## config.mk

```make
export PLATFORM = asap7
export DESIGN_NAME = golden_nonce_reporter
export DESIGN_NICKNAME = d
export VERILOG_FILES = /design/src/rtl/golden_nonce_reporter.sv
export SDC_FILE = /design/constraint.sdc
export NUM_CORES = 1
export LEC_CHECK = 0
export BUFFER_PORTS_ARGS = -buffer_cell BUFx2_ASAP7_75t_R
export CAP_MARGIN = 0
export CORE_MARGIN = 1
export CORE_UTILIZATION = 50
export CORNER = BC
export CTS_CLUSTER_SIZE = 30
export DETAILED_ROUTE_END_ITERATION = 7
export PLACE_DENSITY = 0.7
export SYNTH_ARGS = -nofsm -noshare
export SYNTH_HDL_FRONTEND = slang
export SYNTH_SLANG_ARGS = --single-unit
```

## constraint.sdc

```tcl
# times in ps, capacitances in fF
create_clock -name hash_clk -period 545 [get_ports hash_clk]
set_clock_uncertainty 10 [all_clocks]
set_input_delay 109 -clock hash_clk [delete_from_list [all_inputs] [get_ports hash_clk]]
set_output_delay 109 -clock hash_clk [all_outputs]
set_load 0.5 [all_outputs]
```

## src/rtl/golden_nonce_reporter.sv

```systemverilog
// Golden nonce FIFO plus byte serializer feeding the UART transmit path (hash_clk domain).
// Optional checksum byte: define GOLDEN_NONCE_CHK_EN for 5-byte frames (4 nonce bytes + XOR).
module golden_nonce_reporter #(
  parameter int unsigned DEPTH_LOG2 = 2
) (
  input  logic                  hash_clk,
  input  logic                  reset,
  input  logic                  new_golden_nonce,
  input  logic [31:0]           golden_nonce,
  input  logic                  new_work,
  output logic [7:0]            tx_data,
  output logic                  tx_valid,
  input  logic                  tx_ready,
  output logic [DEPTH_LOG2:0]   queue_level,
  output logic                  overflow,
  output logic [7:0]            drop_count
);

  localparam int unsigned DEPTH = 1 << DEPTH_LOG2;
  localparam int unsigned PW    = DEPTH_LOG2;
  localparam int unsigned LW    = DEPTH_LOG2 + 1;
  localparam logic [LW-1:0] FULL_LVL = LW'(DEPTH);

  typedef enum logic [1:0] {
    IDLE,
    SEND
`ifdef GOLDEN_NONCE_CHK_EN
    , CHK
`endif
  } state_t;

  state_t          state_q, state_d;
  logic [31:0]     mem_q [DEPTH];
  logic [PW-1:0]   wr_ptr_q, rd_ptr_q;
  logic [LW-1:0]   count_q;
  logic            overflow_q;
  logic [7:0]      drop_q;
  logic [31:0]     shift_q, shift_d;
  logic [1:0]      idx_q, idx_d;
  logic            tx_valid_q, tx_valid_d;
  logic [7:0]      tx_data_q, tx_data_d;
`ifdef GOLDEN_NONCE_CHK_EN
  logic [7:0]      csum_q, csum_d;
`endif

  logic full_c, empty_c, pop_c, push_c, drop_c;

  assign full_c  = (count_q == FULL_LVL);
  assign empty_c = (count_q == '0);
  // A flush swallows any nonce arriving in the same cycle without counting it.
  assign push_c  = new_golden_nonce && !new_work && (!full_c || pop_c);
  assign drop_c  = new_golden_nonce && !new_work && full_c && !pop_c;

  always_ff @(posedge hash_clk) begin
    if (push_c) mem_q[wr_ptr_q] <= golden_nonce;
  end

  // FIFO pointers, level and drop accounting.
  always_ff @(posedge hash_clk) begin
    if (reset) begin
      wr_ptr_q   <= '0;
      rd_ptr_q   <= '0;
      count_q    <= '0;
      overflow_q <= 1'b0;
      drop_q     <= 8'h00;
    end else begin
      if (new_work) begin
        wr_ptr_q <= '0;
        rd_ptr_q <= '0;
        count_q  <= '0;
      end else begin
        if (push_c) wr_ptr_q <= wr_ptr_q + PW'(1);
        if (pop_c)  rd_ptr_q <= rd_ptr_q + PW'(1);
        case ({push_c, pop_c})
          2'b10:   count_q <= count_q + LW'(1);
          2'b01:   count_q <= count_q - LW'(1);
          default: count_q <= count_q;
        endcase
      end
      if (drop_c) begin
        overflow_q <= 1'b1;
        if (drop_q != 8'hFF) drop_q <= drop_q + 8'd1;
      end
    end
  end

  always_ff @(posedge hash_clk) begin
    if (reset) begin
      state_q    <= IDLE;
      shift_q    <= 32'h0;
      idx_q      <= 2'd0;
      tx_valid_q <= 1'b0;
      tx_data_q  <= 8'h00;
`ifdef GOLDEN_NONCE_CHK_EN
      csum_q     <= 8'h00;
`endif
    end else begin
      state_q    <= state_d;
      shift_q    <= shift_d;
      idx_q      <= idx_d;
      tx_valid_q <= tx_valid_d;
      tx_data_q  <= tx_data_d;
`ifdef GOLDEN_NONCE_CHK_EN
      csum_q     <= csum_d;
`endif
    end
  end

  // Serializer next state; tx outputs are precomputed so they leave registers.
  always_comb begin
    state_d    = state_q;
    shift_d    = shift_q;
    idx_d      = idx_q;
    pop_c      = 1'b0;
    tx_valid_d = 1'b0;
    tx_data_d  = 8'h00;
`ifdef GOLDEN_NONCE_CHK_EN
    csum_d     = csum_q;
`endif
    case (state_q)
      IDLE: begin
        if (!empty_c && !new_work) begin
          pop_c   = 1'b1;
          shift_d = mem_q[rd_ptr_q];
          idx_d   = 2'd0;
          state_d = SEND;
`ifdef GOLDEN_NONCE_CHK_EN
          csum_d  = shift_d[31:24] ^ shift_d[23:16] ^ shift_d[15:8] ^ shift_d[7:0];
`endif
        end
      end
      SEND: begin
        if (tx_ready) begin
          if (idx_q == 2'd3) begin
`ifdef GOLDEN_NONCE_CHK_EN
            state_d = CHK;
`else
            state_d = IDLE;
`endif
          end else begin
            shift_d = {shift_q[23:0], 8'h00};
            idx_d   = idx_q + 2'd1;
          end
        end
      end
`ifdef GOLDEN_NONCE_CHK_EN
      CHK: begin
        if (tx_ready) state_d = IDLE;
      end
`endif
      default: state_d = IDLE;
    endcase

    tx_valid_d = (state_d != IDLE);
    if (state_d == SEND) tx_data_d = shift_d[31:24];
`ifdef GOLDEN_NONCE_CHK_EN
    else if (state_d == CHK) tx_data_d = csum_d;
`endif
  end

  assign tx_data     = tx_data_q;
  assign tx_valid    = tx_valid_q;
  assign queue_level = count_q;
  assign overflow    = overflow_q;
  assign drop_count  = drop_q;

endmodule

```

Word level (Yosys, flattened, before mapping)
Memory sizes are Yosys's and may differ from the RTL's. A register that Yosys moved wholly into a read port is not among the register bits. Index checks and enable logic that the tools add are counted.

Output and inout port bits: 21. Memories kept: 1. Bits in registers: 61. Bits in writable memories: 128. Input port bits: 37. Logic and storage cells: 67.

Equality and inequality tests: 10. Reductions and logical operators: 19. Bitwise logic cells: 1. Multiplexer cells: 19. Add/subtract/negate cells: 6.

Memories: mem_q (depth 4, width 32, rd ports 1, clocked after Yosys merged registers in 1, write ports 1, RTL line 33) `logic [31:0] mem_q [DEPTH];`.

Operator list (number): $mux 32 (3); $pmux 32 s2 (1); $mux 2 (8); $add 8x1->8 const B (1); $ne 8x8->1 const B (1); $pmux 2 s2 (2); $add 2x1->2 const B (3); $eq 2x1->1 const B (3); $ne 2x2->1 const B (3); $pmux 3 s2 (1); $reduce_bool 2->1 (3); $logic_and 1x1->1 (5); $eq 2x2->1 const B (2); $logic_not 1->1 (4); $mux 1 (4); $reduce_and 4->1 (1); $reduce_or 2->1 (2); $add 3x1->3 const B (1); $eq 3x3->1 const B (1); $logic_not 3->1 (1); $sub 3x1->3 const B (1); $logic_not 2->1 (1); $reduce_and 2->1 (1); $logic_or 1x1->1 (1); $not 1->1 (1).

Longest topological paths before layout
Gate-level depths: netlist of run 1.

Word-level depth: 9. Gate-level depth with buffers: 7. Depth with buffers taken out: 4.

Worst setup path after synthesis of run 1
No wires, ideal clock.

Path kind: input to register. Start point: in new_work. End point: reg shift_q[31]. Arrival time: 229.4 ps. Required time: 519.8 ps. Stages: 6. Setup time: 15.2 ps. Buffers on the path: 2. Slack: 290.5 ps. Cell sequence: BUFx6f -> AO31x2 -> OR2x6 -> BUFx3 -> AND3x1 -> OA31x2.

Word-level cells in the longest chain between the ends: 4.

Ends and longest elaborated chain: start: declaration (RTL line 10) `input logic new_work,`; $logic_not 1->1 (RTL line 122) `if (!empty_c && !new_work) begin`; $logic_and 1x1->1 (RTL line 122); $mux 32 (RTL line 122); $pmux 32 s2 (RTL line 120) `case (state_q)`; end signal: assignment (RTL line 99) `shift_q <= shift_d;`; end: declaration (RTL line 38) `logic [31:0] shift_q, shift_d;`.

No other way between the ends. The select of a mux whose other input is x is not followed. A chain may end at the register's enable or synchronous reset.

==> results of run 1 <==
## kinds of logic (layout without fill, tap and decap cells)
| family | after synthesis | after routing | share of synthesized area [%] |
|---|---|---|---|
| and+or+nand+nor | 319 | 319 | 23.7 |
| buffers and inverters | 271 | 272 | 11.9 |
| AOI/OAI and AO/OA | 269 | 269 | 21.8 |
| xor gates and xnor gates | 3 | 3 | 0.368 |
| DFF | 189 | 189 | 42.2 |
## worst min-delay path by stage
stage,start,endpoint,slack [ps]
3_3_place_gp,drop_count[7],drop_count[7],29
3_5_place_dp,drop_count[7],drop_count[7],29
4_1_cts,drop_count[7],drop_count[7],30
6_report,drop_count[7],drop_count[7],29
2_1_floorplan,drop_count[7],drop_count[7],27
5_1_grt,drop_count[7],drop_count[7],31
## cell usage in the layout, fill, tap and decap left out, types with 2 or more instances in the layout
cell,n
BUFx12_ASAP7_75t_R,3
INVx1_ASAP7_75t_R,176
BUFx6f_ASAP7_75t_R,2
AND4x1_ASAP7_75t_R,98
BUFx4f_ASAP7_75t_R,2
OR3x1_ASAP7_75t_R,14
AND2x2_ASAP7_75t_R,8
BUFx2_ASAP7_75t_R,58
NAND2x1_ASAP7_75t_R,66
AO221x1_ASAP7_75t_R,15
BUFx10_ASAP7_75t_R,16
AND3x1_ASAP7_75t_R,57
AO21x1_ASAP7_75t_R,104
NOR2x1_ASAP7_75t_R,16
DFFHQNx1_ASAP7_75t_R,186
INVx3_ASAP7_75t_R,3
AND5x1_ASAP7_75t_R,2
AO32x1_ASAP7_75t_R,2
OA21x2_ASAP7_75t_R,69
DFFHQNx2_ASAP7_75t_R,2
OA211x2_ASAP7_75t_R,66
OR4x1_ASAP7_75t_R,42
OA31x2_ASAP7_75t_R,2
INVx5_ASAP7_75t_R,2
NOR3x1_ASAP7_75t_R,8
OR5x1_ASAP7_75t_R,2
OR2x2_ASAP7_75t_R,2
INVx6_ASAP7_75t_R,3
AO31x2_ASAP7_75t_R,3
BUFx3_ASAP7_75t_R,4
AOI211x1_ASAP7_75t_R,2
XNOR2x2_ASAP7_75t_R,3
OAI21x1_ASAP7_75t_R,4
## metal layers
layer	GRT usage [%]	routed length, um	up-vias
M1	-	-	3619
M2	23.3	1070	4875
M3	18.3	1240	478
M4	2.00	210	55
M5	2.16	56	0
M6	0	0	0
M7	0	0	-
## flip-flops by register name, indices dropped and copies added, names as in the netlist, named ones only
| name | flops |
|---|---|
| tx_data | 8 |
| drop_count | 8 |
| mem_q | 128 |
| rd_ptr_q | 2 |
| queue_level | 3 |
| overflow | 1 |
| state_q | 1 |
| shift_q | 32 |
| wr_ptr_q | 2 |
| idx_q | 2 |
## power by group through the flow
stage	Sequential, W	Clock [W]	Combinational, W
floorplan	0.000642	0	0.000138
global placement	0.000646	0	0.000149
detailed placement	0.000647	0	0.000150
CTS	0.000630	0.000443	0.000151
global route	0.000631	0.000458	0.000159
finish	0.000629	0.000442	0.000152
## layout make-up
cell class / instances / share of cell area [%]
timing repair buffer: 64 / 3.74
tap: 118 / 2.51
clock buffer: 23 / 3.19
clock inverter: 9 / 0.799
multi-input combinational: 591 / 43.8
inverter: 176 / 5.62
sequential: 189 / 40.3
## stage by stage
step                power, W  cells  utilization [%]  hold slack, ps  worst slack, ps
floorplan           0.000780   1051                -            27.3              290
global placement    0.000795   1137             51.1            29.2              187
detailed placement  0.000797   1137             51.1            29.0              184
CTS                  0.00122   1169             53.3            29.6              174
global route         0.00125   1170             53.4            31.3              164
finish               0.00122   1170             53.4            29.5              176
## critical path: stages, from the launching register on
cell and delay, ps:
DFFHQNx1_ASAP7_75t_R 64, INVx1_ASAP7_75t_R 90, BUFx2_ASAP7_75t_R 31
==> impl_metrics.ini, run 1 <==
[finish]
finish.net_count = 1076
multiInputGateArea_um2 = 60.0
diodes = 0
areaGrowthSynthToFinish_pct = 4.73
final_area_um2 = 137
fill_cells = 1345
post_route_cells_drive_above_1_share_pct = 24.4
layout.area.seq_um2 = 55.2

[job]
maxCapViolCount = 0

[logic_synthesis]
netlist_top_cells_area = DFFHQNx1_ASAP7_75t_R 42%, AND4x1_ASAP7_75t_R 7.7%, AO21x1_ASAP7_75t_R 7.0%
ys_async_sr_fraction_pct = 0
synth.most_common_cell = DFFHQNx1_ASAP7_75t_R
synth_commonest_cells = 189 x DFFHQNx1_ASAP7_75t_R, 176 x INVx1_ASAP7_75t_R, 104 x AO21x1_ASAP7_75t_R, 98 x AND4x1_ASAP7_75t_R, 69 x OA21x2_ASAP7_75t_R
syn-mean-instance-area_um2 = 0.124
mappedNetlistArea_um2 = 131
seq_area_frac_synth_pct = 42.2
synth_fp_nets = 1088
yosysTopAreaCellShare_pct = 42.2
yosysWarningCount = 1
synth_cells = 1051
synth.ff_latch_count = 189
synth_cell_type_count = 33
synth_largest_area_cell = DFFHQNx1_ASAP7_75t_R
ys_dominant_reg_cell = DFFHQNx1_ASAP7_75t_R

[placement]
place.detailed.hpwl_um = 1620
placed_cell_area_um2 = 131
routabilityCongestion = 0.545
numPortBuffers = 57

[power_and_ir_drop]
internal_power_w = 0.000912
p_seq_share_pct = 51.4
static-leakage-power_nw = 87.3
irDropWorstVdd_mv = 2.73
power_switching_share_pct = 25.4
clock_power_share_pct = 36.1
comb_power_share_pct = 12.4
power_switching_w = 0.000310
p_per_area_nw_per_um2 = 8930

[floorplan]
std_cell_rows = 59
floorplan.die.width_um = 18.2
die-area_um2 = 330
initial_utilization_pct = 51.0
core-area_um2 = 256
die_height_um = 18.2
top_level_ports = 58

[timing]
final_count_of_hold_timing_violations = 0
layout_worst_path_cycle_share_pct = 67.7
worst_pin_slew_ps = 196
min_period_ps = 369
max-slew-margin-rel_pct = 38.7
finalSetupViolCount = 0
fmaxAchievable_mhz = 2710
timing_max_transition_violations_final = 0
timing.setup.tns_ps = 0
grt_setup_unrepaired = false

[global_route]
via_count_of_the_first_global_routing_pass = 7902
largest_net_degree_at_the_start_of_global_routing = 101
globalRouteTotalUtil_pct = 9.36
globalRoute.totalOverflow = 0
global_route_wire_length_before_repair_um = 3970

[detailed_routing]
vias_per_cell = 7.72
postRouteAntennaNets = 0
detailed_router_s_first_iteration_violation_count = 247
drtPass1Iterations = 4
dr_total_vias = 9027
drcViolationCount = 0
drt-wirelength-per-cell_um = 2.20
route.final.wire_length_um = 2580

[worst_setup_path]
worstSetupStartpointType = flop
timing.critical_path.fanout_max = 29
endpoint_kind = output port
r2r_cells = 4
critPathRequiredTime_ps = 426
crit_end = tx_valid
reg2reg_slack_ps = 180
worst_ep_arrival_time_ps = 250
crit-reg2reg-capture = mem_q[0][29]
criticalPathCategory = flop to output port
regToRegStartpoint = wr_ptr_q[1]
worst_setup_path_startpoint = state_q[0]

[clock_tree]
cts_setup_buffers = 0
clock-root-buffer = BUFx4_ASAP7_75t_R
cts_resized = 0
cts_inserted_buffers = 17
post_cts_clock_slew_at_the_launch_and_capture_registers_of_the_worst_setup_and_hold_paths_ps = 16
maximum_root_to_sink_buffer_count = 2
h-tree-depth = 4
holdBufCountCts = 0
cts_tree = done
tritoncts_num_sinks = 189
worstSkewPairLatency_ps = 65

[status]
status = finished clean

[worst_hold_path]
whs_path_depth = 1
worst_hold_path_type = flop to flop
Note: power is estimated with default switching activity, not from simulation.
==> inputs of run 2 (changes only) <==
--- a/config.mk
+++ b/config.mk
@@ -5,6 +5,7 @@
 export SDC_FILE = /design/constraint.sdc
 export NUM_CORES = 1
 export LEC_CHECK = 0
+export ABC_AREA = 1
 export BUFFER_PORTS_ARGS = -buffer_cell BUFx2_ASAP7_75t_R
 export CAP_MARGIN = 0
 export CORE_MARGIN = 1
@@ -12,7 +13,7 @@
 export CORNER = BC
 export CTS_CLUSTER_SIZE = 30
 export DETAILED_ROUTE_END_ITERATION = 7
-export PLACE_DENSITY = 0.7
+export PLACE_DENSITY = 0.72
 export SYNTH_ARGS = -nofsm -noshare
 export SYNTH_HDL_FRONTEND = slang
 export SYNTH_SLANG_ARGS = --single-unit
==> constraint.sdc (replaced) <==
# times in ps, capacitances in fF
create_clock -name hash_clk -period 310 [get_ports hash_clk]
set_clock_uncertainty 10 [all_clocks]
set_input_delay 62 -clock hash_clk [delete_from_list [all_inputs] [get_ports hash_clk]]
set_output_delay 62 -clock hash_clk [all_outputs]
set_load 0.5 [all_outputs]
==> run 2 against run 1 <==
Compared with the run above: largest cell class unchanged; power up 84%; global-route usage shrank 0.69 points; sequential cell count did not move; clock power increased by 90%; critical path type unchanged; combinational power increased by 96%; first-iteration DRC count decreased by 43%; synthesized cell count down 12%.
==> impl_metrics.ini, run 2 <==
[timing]
fmaxAchievable_mhz = 3750
max-slew-margin-rel_pct = 50.2
grt_setup_unrepaired = false
layout_worst_path_cycle_share_pct = 85.9
finalSetupViolCount = 0
timing_max_transition_violations_final = 0
worst_pin_slew_ps = 159
min_period_ps = 266
final.setup.worst_slack_ps = 43.6
final_count_of_hold_timing_violations = 0
timing.setup.tns_ps = 0

[finish]
finalNonFillerCells = 1094
largest_register_ff_count = 128
areaGrowthSynthToFinish_pct = 9.23
layout_common_cells = 197 x NAND2x1_ASAP7_75t_R, 188 x DFFHQNx1_ASAP7_75t_R, 135 x OA21x2_ASAP7_75t_R, 111 x AO21x1_ASAP7_75t_R, 77 x AOI21x1_ASAP7_75t_R
diodes = 0
final_area_um2 = 134
top_reg_by_flops = mem_q
post_route_cells_drive_above_1_share_pct = 27.7
fill_cells = 1244
largestRegisters = mem_q (128), shift_q (32)
layout.cells.most_common = NAND2x1_ASAP7_75t_R
finish.net_count = 1005

[logic_synthesis]
synth.ff_latch_count = 189
ys_dominant_reg_cell = DFFHQNx1_ASAP7_75t_R
syn-mean-instance-area_um2 = 0.132
synth_cell_type_count = 28
netlist_top_cells_area = DFFHQNx1_ASAP7_75t_R 45%, NAND2x1_ASAP7_75t_R 14%, OA21x2_ASAP7_75t_R 11%
ys_async_sr_fraction_pct = 0
synth_largest_area_cell = DFFHQNx1_ASAP7_75t_R
seq_area_frac_synth_pct = 45.0
synth_commonest_cells = 197 x NAND2x1_ASAP7_75t_R, 189 x DFFHQNx1_ASAP7_75t_R, 135 x OA21x2_ASAP7_75t_R, 111 x AO21x1_ASAP7_75t_R, 77 x AOI21x1_ASAP7_75t_R
yosysWarningCount = 1
mappedNetlistArea_um2 = 122
yosysTopAreaCellShare_pct = 45.0
synth_cells = 927
synth.most_common_cell = NAND2x1_ASAP7_75t_R
synth_fp_nets = 964

[detailed_routing]
postRouteAntennaNets = 0
detailed_router_s_first_iteration_violation_count = 140
dr_total_vias = 7864
vias_per_cell = 7.19
drcViolationCount = 0
route.final.wire_length_um = 2130
drt-wirelength-per-cell_um = 1.95
drtPass1Iterations = 4

[worst_hold_path]
worst_hold_path_type = input pin to flop
min-delay-start = golden_nonce[2]
whs_path_depth = 2
min_to = mem_q[0][2]

[floorplan]
initial_utilization_pct = 51.0
floorplan.die.width_um = 17.6
std_cell_rows = 57
die_height_um = 17.6
die-area_um2 = 311
core-area_um2 = 240
top_level_ports = 58

[clock_tree]
cts_resized = 0
maximum_root_to_sink_buffer_count = 2
cts_inserted_buffers = 17
holdBufCountCts = 0
worstSkewPairLatency_ps = 63
clock-root-buffer = BUFx4_ASAP7_75t_R
cts_tree = done
cts_setup_buffers = 0
h-tree-depth = 4
tritoncts_num_sinks = 189
post_cts_clock_slew_at_the_launch_and_capture_registers_of_the_worst_setup_and_hold_paths_ps = 14

[worst_setup_path]
crit_path_max_incr_delay_ps = 61
criticalPathCategory = flop to output port
timing.critical_path.fanout_max = 13
r2r_cells = 8
worst_ep_arrival_time_ps = 194
endpoint_kind = output port
crit-reg2reg-capture = mem_q[3][17]
critPathRequiredTime_ps = 238
worstSetupStartpointType = flop
path_delay_family = buffers and inverters
critPathBufInv = 3
reg2reg_slack_ps = 56
regToRegStartpoint = queue_level[0]
path_cells = INVx1 > BUFx3 > BUFx2
worst_path_max_delay_cell = DFFHQNx1_ASAP7_75t_R

[placement]
place.detailed.hpwl_um = 1420
placed_cell_area_um2 = 128
numPlacedInstances = 1063
worst_setup_slack_before_clock_tree_synthesis_ps = 44.9
numPortBuffers = 57
routabilityCongestion = 0.547

[power_and_ir_drop]
irDropWorstVdd_mv = 5.07
power_switching_w = 0.000540
fin_total_pwr_w = 0.00224
internal_power_w = 0.00170
p_seq_share_pct = 49.4
clock_power_share_pct = 37.4
p_per_area_nw_per_um2 = 16800
power_switching_share_pct = 24.1
static-leakage-power_nw = 87.7
comb_power_share_pct = 13.3

[global_route]
largest_net_degree_at_the_start_of_global_routing = 65
global_route_wire_length_before_repair_um = 3490
via_count_of_the_first_global_routing_pass = 7201
globalRouteTotalUtil_pct = 8.67
globalRoute.totalOverflow = 0

[job]
maxCapViolCount = 0

[status]
status = finished clean
[run 2: cell count changes after synthesis, sizes merged, moves of 15 or more]
cell / previous run / this run
AND3: 58 / 16
AND4: 98 / 0
AOI21: 1 / 77
BUF: 95 / 62
INV: 176 / 67
NAND2: 66 / 201
OA21: 69 / 135
OA211: 66 / 1
OR3: 15 / 0
OR4: 42 / 1
[run 2: cell families after synthesis]
| kind of cell | count (synthesis) | share of synthesized area, % |
|---|---|---|
| AND/OR/NAND/NOR | 253 | 18.5 |
| XOR/XNOR | 2 | 0.262 |
| AO/OA/AOI/OAI | 354 | 29.7 |
| buffers and inverters | 129 | 6.47 |
| flip-flops | 189 | 45.0 |
[run 2: final cells by class]
| cell class | instances | area [um2] | area share, % |
|---|---|---|---|
| clock buffer | 26 | 5.37 | 4.01 |
| clock inverter | 5 | 0.437 | 0.327 |
| inverter | 67 | 2.97 | 2.22 |
| multi-input combinational | 609 | 59.4 | 44.4 |
| sequential | 189 | 55.1 | 41.2 |
| tap | 114 | 3.32 | 2.49 |
| timing repair buffer | 84 | 7.10 | 5.31 |
[run 2: stage by stage]
step           hold slack, ps  util [%]
2_1_floorplan            31.9         -
3_3_place_gp             33.4      53.3
3_5_place_dp             33.2      53.3
4_1_cts                  4.56      55.7
5_1_grt                  3.27      55.7
6_report                 6.44      55.7
[run 2: power groups by stage]
stage	combinational, W	sequential [W]	clock (W)
2_1_floorplan	0.000261	0.00113	0
3_3_place_gp	0.000296	0.00114	0
3_5_place_dp	0.000298	0.00114	0
4_1_cts	0.000299	0.00111	0.000843
5_1_grt	0.000312	0.00111	0.000868
6_report	0.000298	0.00111	0.000838
[run 2: worst max-delay path by stage]
stage                     from  slack, ps  depth (start not counted)      endpoint
floorplan             new_work         68                         10  mem_q[3][21]
global placement      new_work         47                          9  mem_q[2][11]
detailed placement    new_work         45                          9  mem_q[3][14]
CTS                 state_q[0]         42                          3      tx_valid
global route        state_q[0]         37                          3      tx_valid
finish              state_q[0]         44                          3      tx_valid
[run 2: layer usage]
layer	track usage (%)	wire, um	up-vias
M6	0	0	0
M5	1.95	51	0
M4	2.38	157	52
M7	0	0	-
M2	21.4	911	4325
M1	-	-	3159
M3	16.8	1010	328
[run 2: worst reg2reg max path: stages, from the launching register on]
cell	delay, ps
DFFHQNx1_ASAP7_75t_R	50
NAND2x1_ASAP7_75t_R	23
INVx1_ASAP7_75t_R	18
NAND2x1_ASAP7_75t_R	15
OA21x2_ASAP7_75t_R	33
NAND2x2_ASAP7_75t_R	30
BUFx6f_ASAP7_75t_R	26
NAND2x1_ASAP7_75t_R	24
OA21x2_ASAP7_75t_R	17
==> inputs of run 3 (changes only) <==
--- a/config.mk
+++ b/config.mk
@@ -11,7 +11,8 @@
 export CORE_MARGIN = 1
 export CORE_UTILIZATION = 50
 export CORNER = BC
-export CTS_CLUSTER_SIZE = 30
+export CTS_BUF_LIST = BUFx4_ASAP7_75t_R
+export CTS_CLUSTER_SIZE = 40
 export DETAILED_ROUTE_END_ITERATION = 7
 export PLACE_DENSITY = 0.72
 export SYNTH_ARGS = -nofsm -noshare
==> constraint.sdc (replaced) <==
# times in ps, capacitances in fF
create_clock -name hash_clk -period 310 [get_ports hash_clk]
set_clock_uncertainty 10 [all_clocks]
set_input_delay 46.5 -clock hash_clk [delete_from_list [all_inputs] [get_ports hash_clk]]
set_output_delay 46.5 -clock hash_clk [all_outputs]
set_load 0.5 [all_outputs]
==> run 3 against run 2 <==
Compared with the run above: critical path depth increased by 5; first-iteration DRC count up 0.71%; core utilization fell by 0.38 points; critical path type is now flop to flop; critical endpoint is now mem_q[2][13]; highest routed layer unchanged.
==> impl_metrics.ini, run 3 (synthesis gave the netlist of run 2 again) <==
[status]
status = finished clean

[job]
maxCapViolCount = 0

[detailed_routing]
drcViolationCount = 0
dr_total_vias = 7785
detailroute.wirelength.m3_um = 1030
highest_layer = M5
drt-wirelength-per-cell_um = 1.88
route.final.wire_length_um = 2110
detailed_router_s_first_iteration_violation_count = 141
drtPass1Iterations = 3
postRouteAntennaNets = 0
dr_wl_m4_um = 141
vias_per_cell = 6.92
route.layer.m2.wl_um = 892

[clock_tree]
cts_setup_buffers = 0
post_cts_clock_slew_at_the_launch_and_capture_registers_of_the_worst_setup_and_hold_paths_ps = 23
h-tree-depth = 4
tritoncts_num_sinks = 189
worstSkewPairLatency_ps = 58
cts_inserted_buffers = 17
clock-root-buffer = BUFx4_ASAP7_75t_R
cts_resized = 0
cts_tree = done
holdBufCountCts = 32
maximum_root_to_sink_buffer_count = 2

[worst_setup_path]
endpoint_kind = flop
regToRegStartpoint = queue_level[0]
worst_ep_arrival_time_ps = 295
critPathRequiredTime_ps = 349
worstSetupStartpointType = flop
reg2reg_slack_ps = 54
criticalPathCategory = flop to flop
r2r_cells = 8
crit-reg2reg-capture = mem_q[2][13]
timing.critical_path.fanout_max = 18

[timing]
final.hold.worst_slack_ps = 4.66
timing_max_transition_violations_final = 0
finalSetupViolCount = 0
min_period_ps = 256
worst_pin_slew_ps = 157
grt_setup_unrepaired = false
timing.setup.tns_ps = 0
max-slew-margin-rel_pct = 50.9
layout_worst_path_cycle_share_pct = 82.6
final.setup.worst_slack_ps = 54.1
final_count_of_hold_timing_violations = 0
fmaxAchievable_mhz = 3910

[global_route]
globalRouteTotalUtil_pct = 8.65
largest_net_degree_at_the_start_of_global_routing = 65
global_route_wire_length_before_repair_um = 3460
via_count_of_the_first_global_routing_pass = 7289
globalRoute.totalOverflow = 0

[finish]
largest_register_ff_count = 128
finish.net_count = 1036
largestRegisters = mem_q (128), shift_q (32)
diodes = 0
layout_common_cells = 197 x NAND2x1_ASAP7_75t_R, 188 x DFFHQNx1_ASAP7_75t_R, 135 x OA21x2_ASAP7_75t_R, 111 x AO21x1_ASAP7_75t_R, 89 x BUFx2_ASAP7_75t_R
post_route_cells_drive_above_1_share_pct = 29.9
finish.utilization_pct = 55.3
layout.cells.most_common = NAND2x1_ASAP7_75t_R
areaGrowthSynthToFinish_pct = 8.48
top_reg_by_flops = mem_q

[worst_hold_path]
min_to = drop_count[0]
worst_hold_path_type = input pin to flop
min-delay-start = reset
whs_path_depth = 4

[power_and_ir_drop]
p_per_area_nw_per_um2 = 14200
static-leakage-power_nw = 85.2
irDropWorstVdd_mv = 3.88

[floorplan]
floorplan.die.width_um = 17.6
top_level_ports = 58
std_cell_rows = 57
die_height_um = 17.6
initial_utilization_pct = 51.0
die-area_um2 = 311
core-area_um2 = 240

[placement]
worst_setup_slack_before_clock_tree_synthesis_ps = 53.0
routabilityCongestion = 0.540
numPortBuffers = 57
place.detailed.hpwl_um = 1400
## run 3: final cells by class
type	count	area (um2)
Multi-Input combinational cell	609	59.4
Tap cell	114	3.32
Sequential cell	189	55.1
Inverter	67	2.97
Clock buffer	18	1.84
Fill cell	1272	107
Timing Repair Buffer	115	9.17
Clock inverter	13	0.977
## run 3: worst max-delay path by stage
stage / depth (start not counted) / startpoint / to / slack (ps)
3_3_place_gp: 9 / new_work / mem_q[2][10] / 54
3_5_place_dp: 9 / new_work / mem_q[2][17] / 53
4_1_cts: 7 / state_q[0] / shift_q[29] / 56
5_1_grt: 7 / state_q[0] / shift_q[15] / 45
2_1_floorplan: 10 / queue_level[0] / mem_q[3][21] / 75
6_report: 8 / queue_level[0] / mem_q[2][13] / 54
## run 3: critical path: stages, from the launching register on
cell                  delay [ps]
DFFHQNx1_ASAP7_75t_R          51
NAND2x1_ASAP7_75t_R           22
INVx1_ASAP7_75t_R             17
NAND2x1_ASAP7_75t_R           15
OA21x2_ASAP7_75t_R            33
NAND2x2_ASAP7_75t_R           34
BUFx6f_ASAP7_75t_R            30
NAND2x1_ASAP7_75t_R           10
OA21x2_ASAP7_75t_R            16
## run 3: power by group
part	switching, W	internal, W	leakage (nW)
registers	0.0000599	0.00104	27.2
logic	0.000136	0.000170	56.0
clock network	0.000319	0.000159	2.04
## run 3: through the flow
| stage | instances | power, W | cell area, um2 |
|---|---|---|---|
| 6_report | 1125 | 0.00189 | 133 |
| 5_1_grt | 1125 | 0.00194 | 133 |
| 4_1_cts | 1125 | 0.00190 | 133 |
| 3_5_place_dp | 1062 | 0.00144 | 128 |
| 3_3_place_gp | 1062 | 0.00143 | 128 |
| 2_1_floorplan | 927 | 0.00139 | 122 |
## run 3: routing by layer
| layer | global-route usage [%] | vias up |
|---|---|---|
| M2 | 20.6 | 4236 |
| M1 | - | 3221 |
| M5 | 2.00 | 0 |
| M3 | 17.3 | 277 |
| M7 | 0 | - |
| M4 | 2.36 | 51 |
| M6 | 0 | 0 |
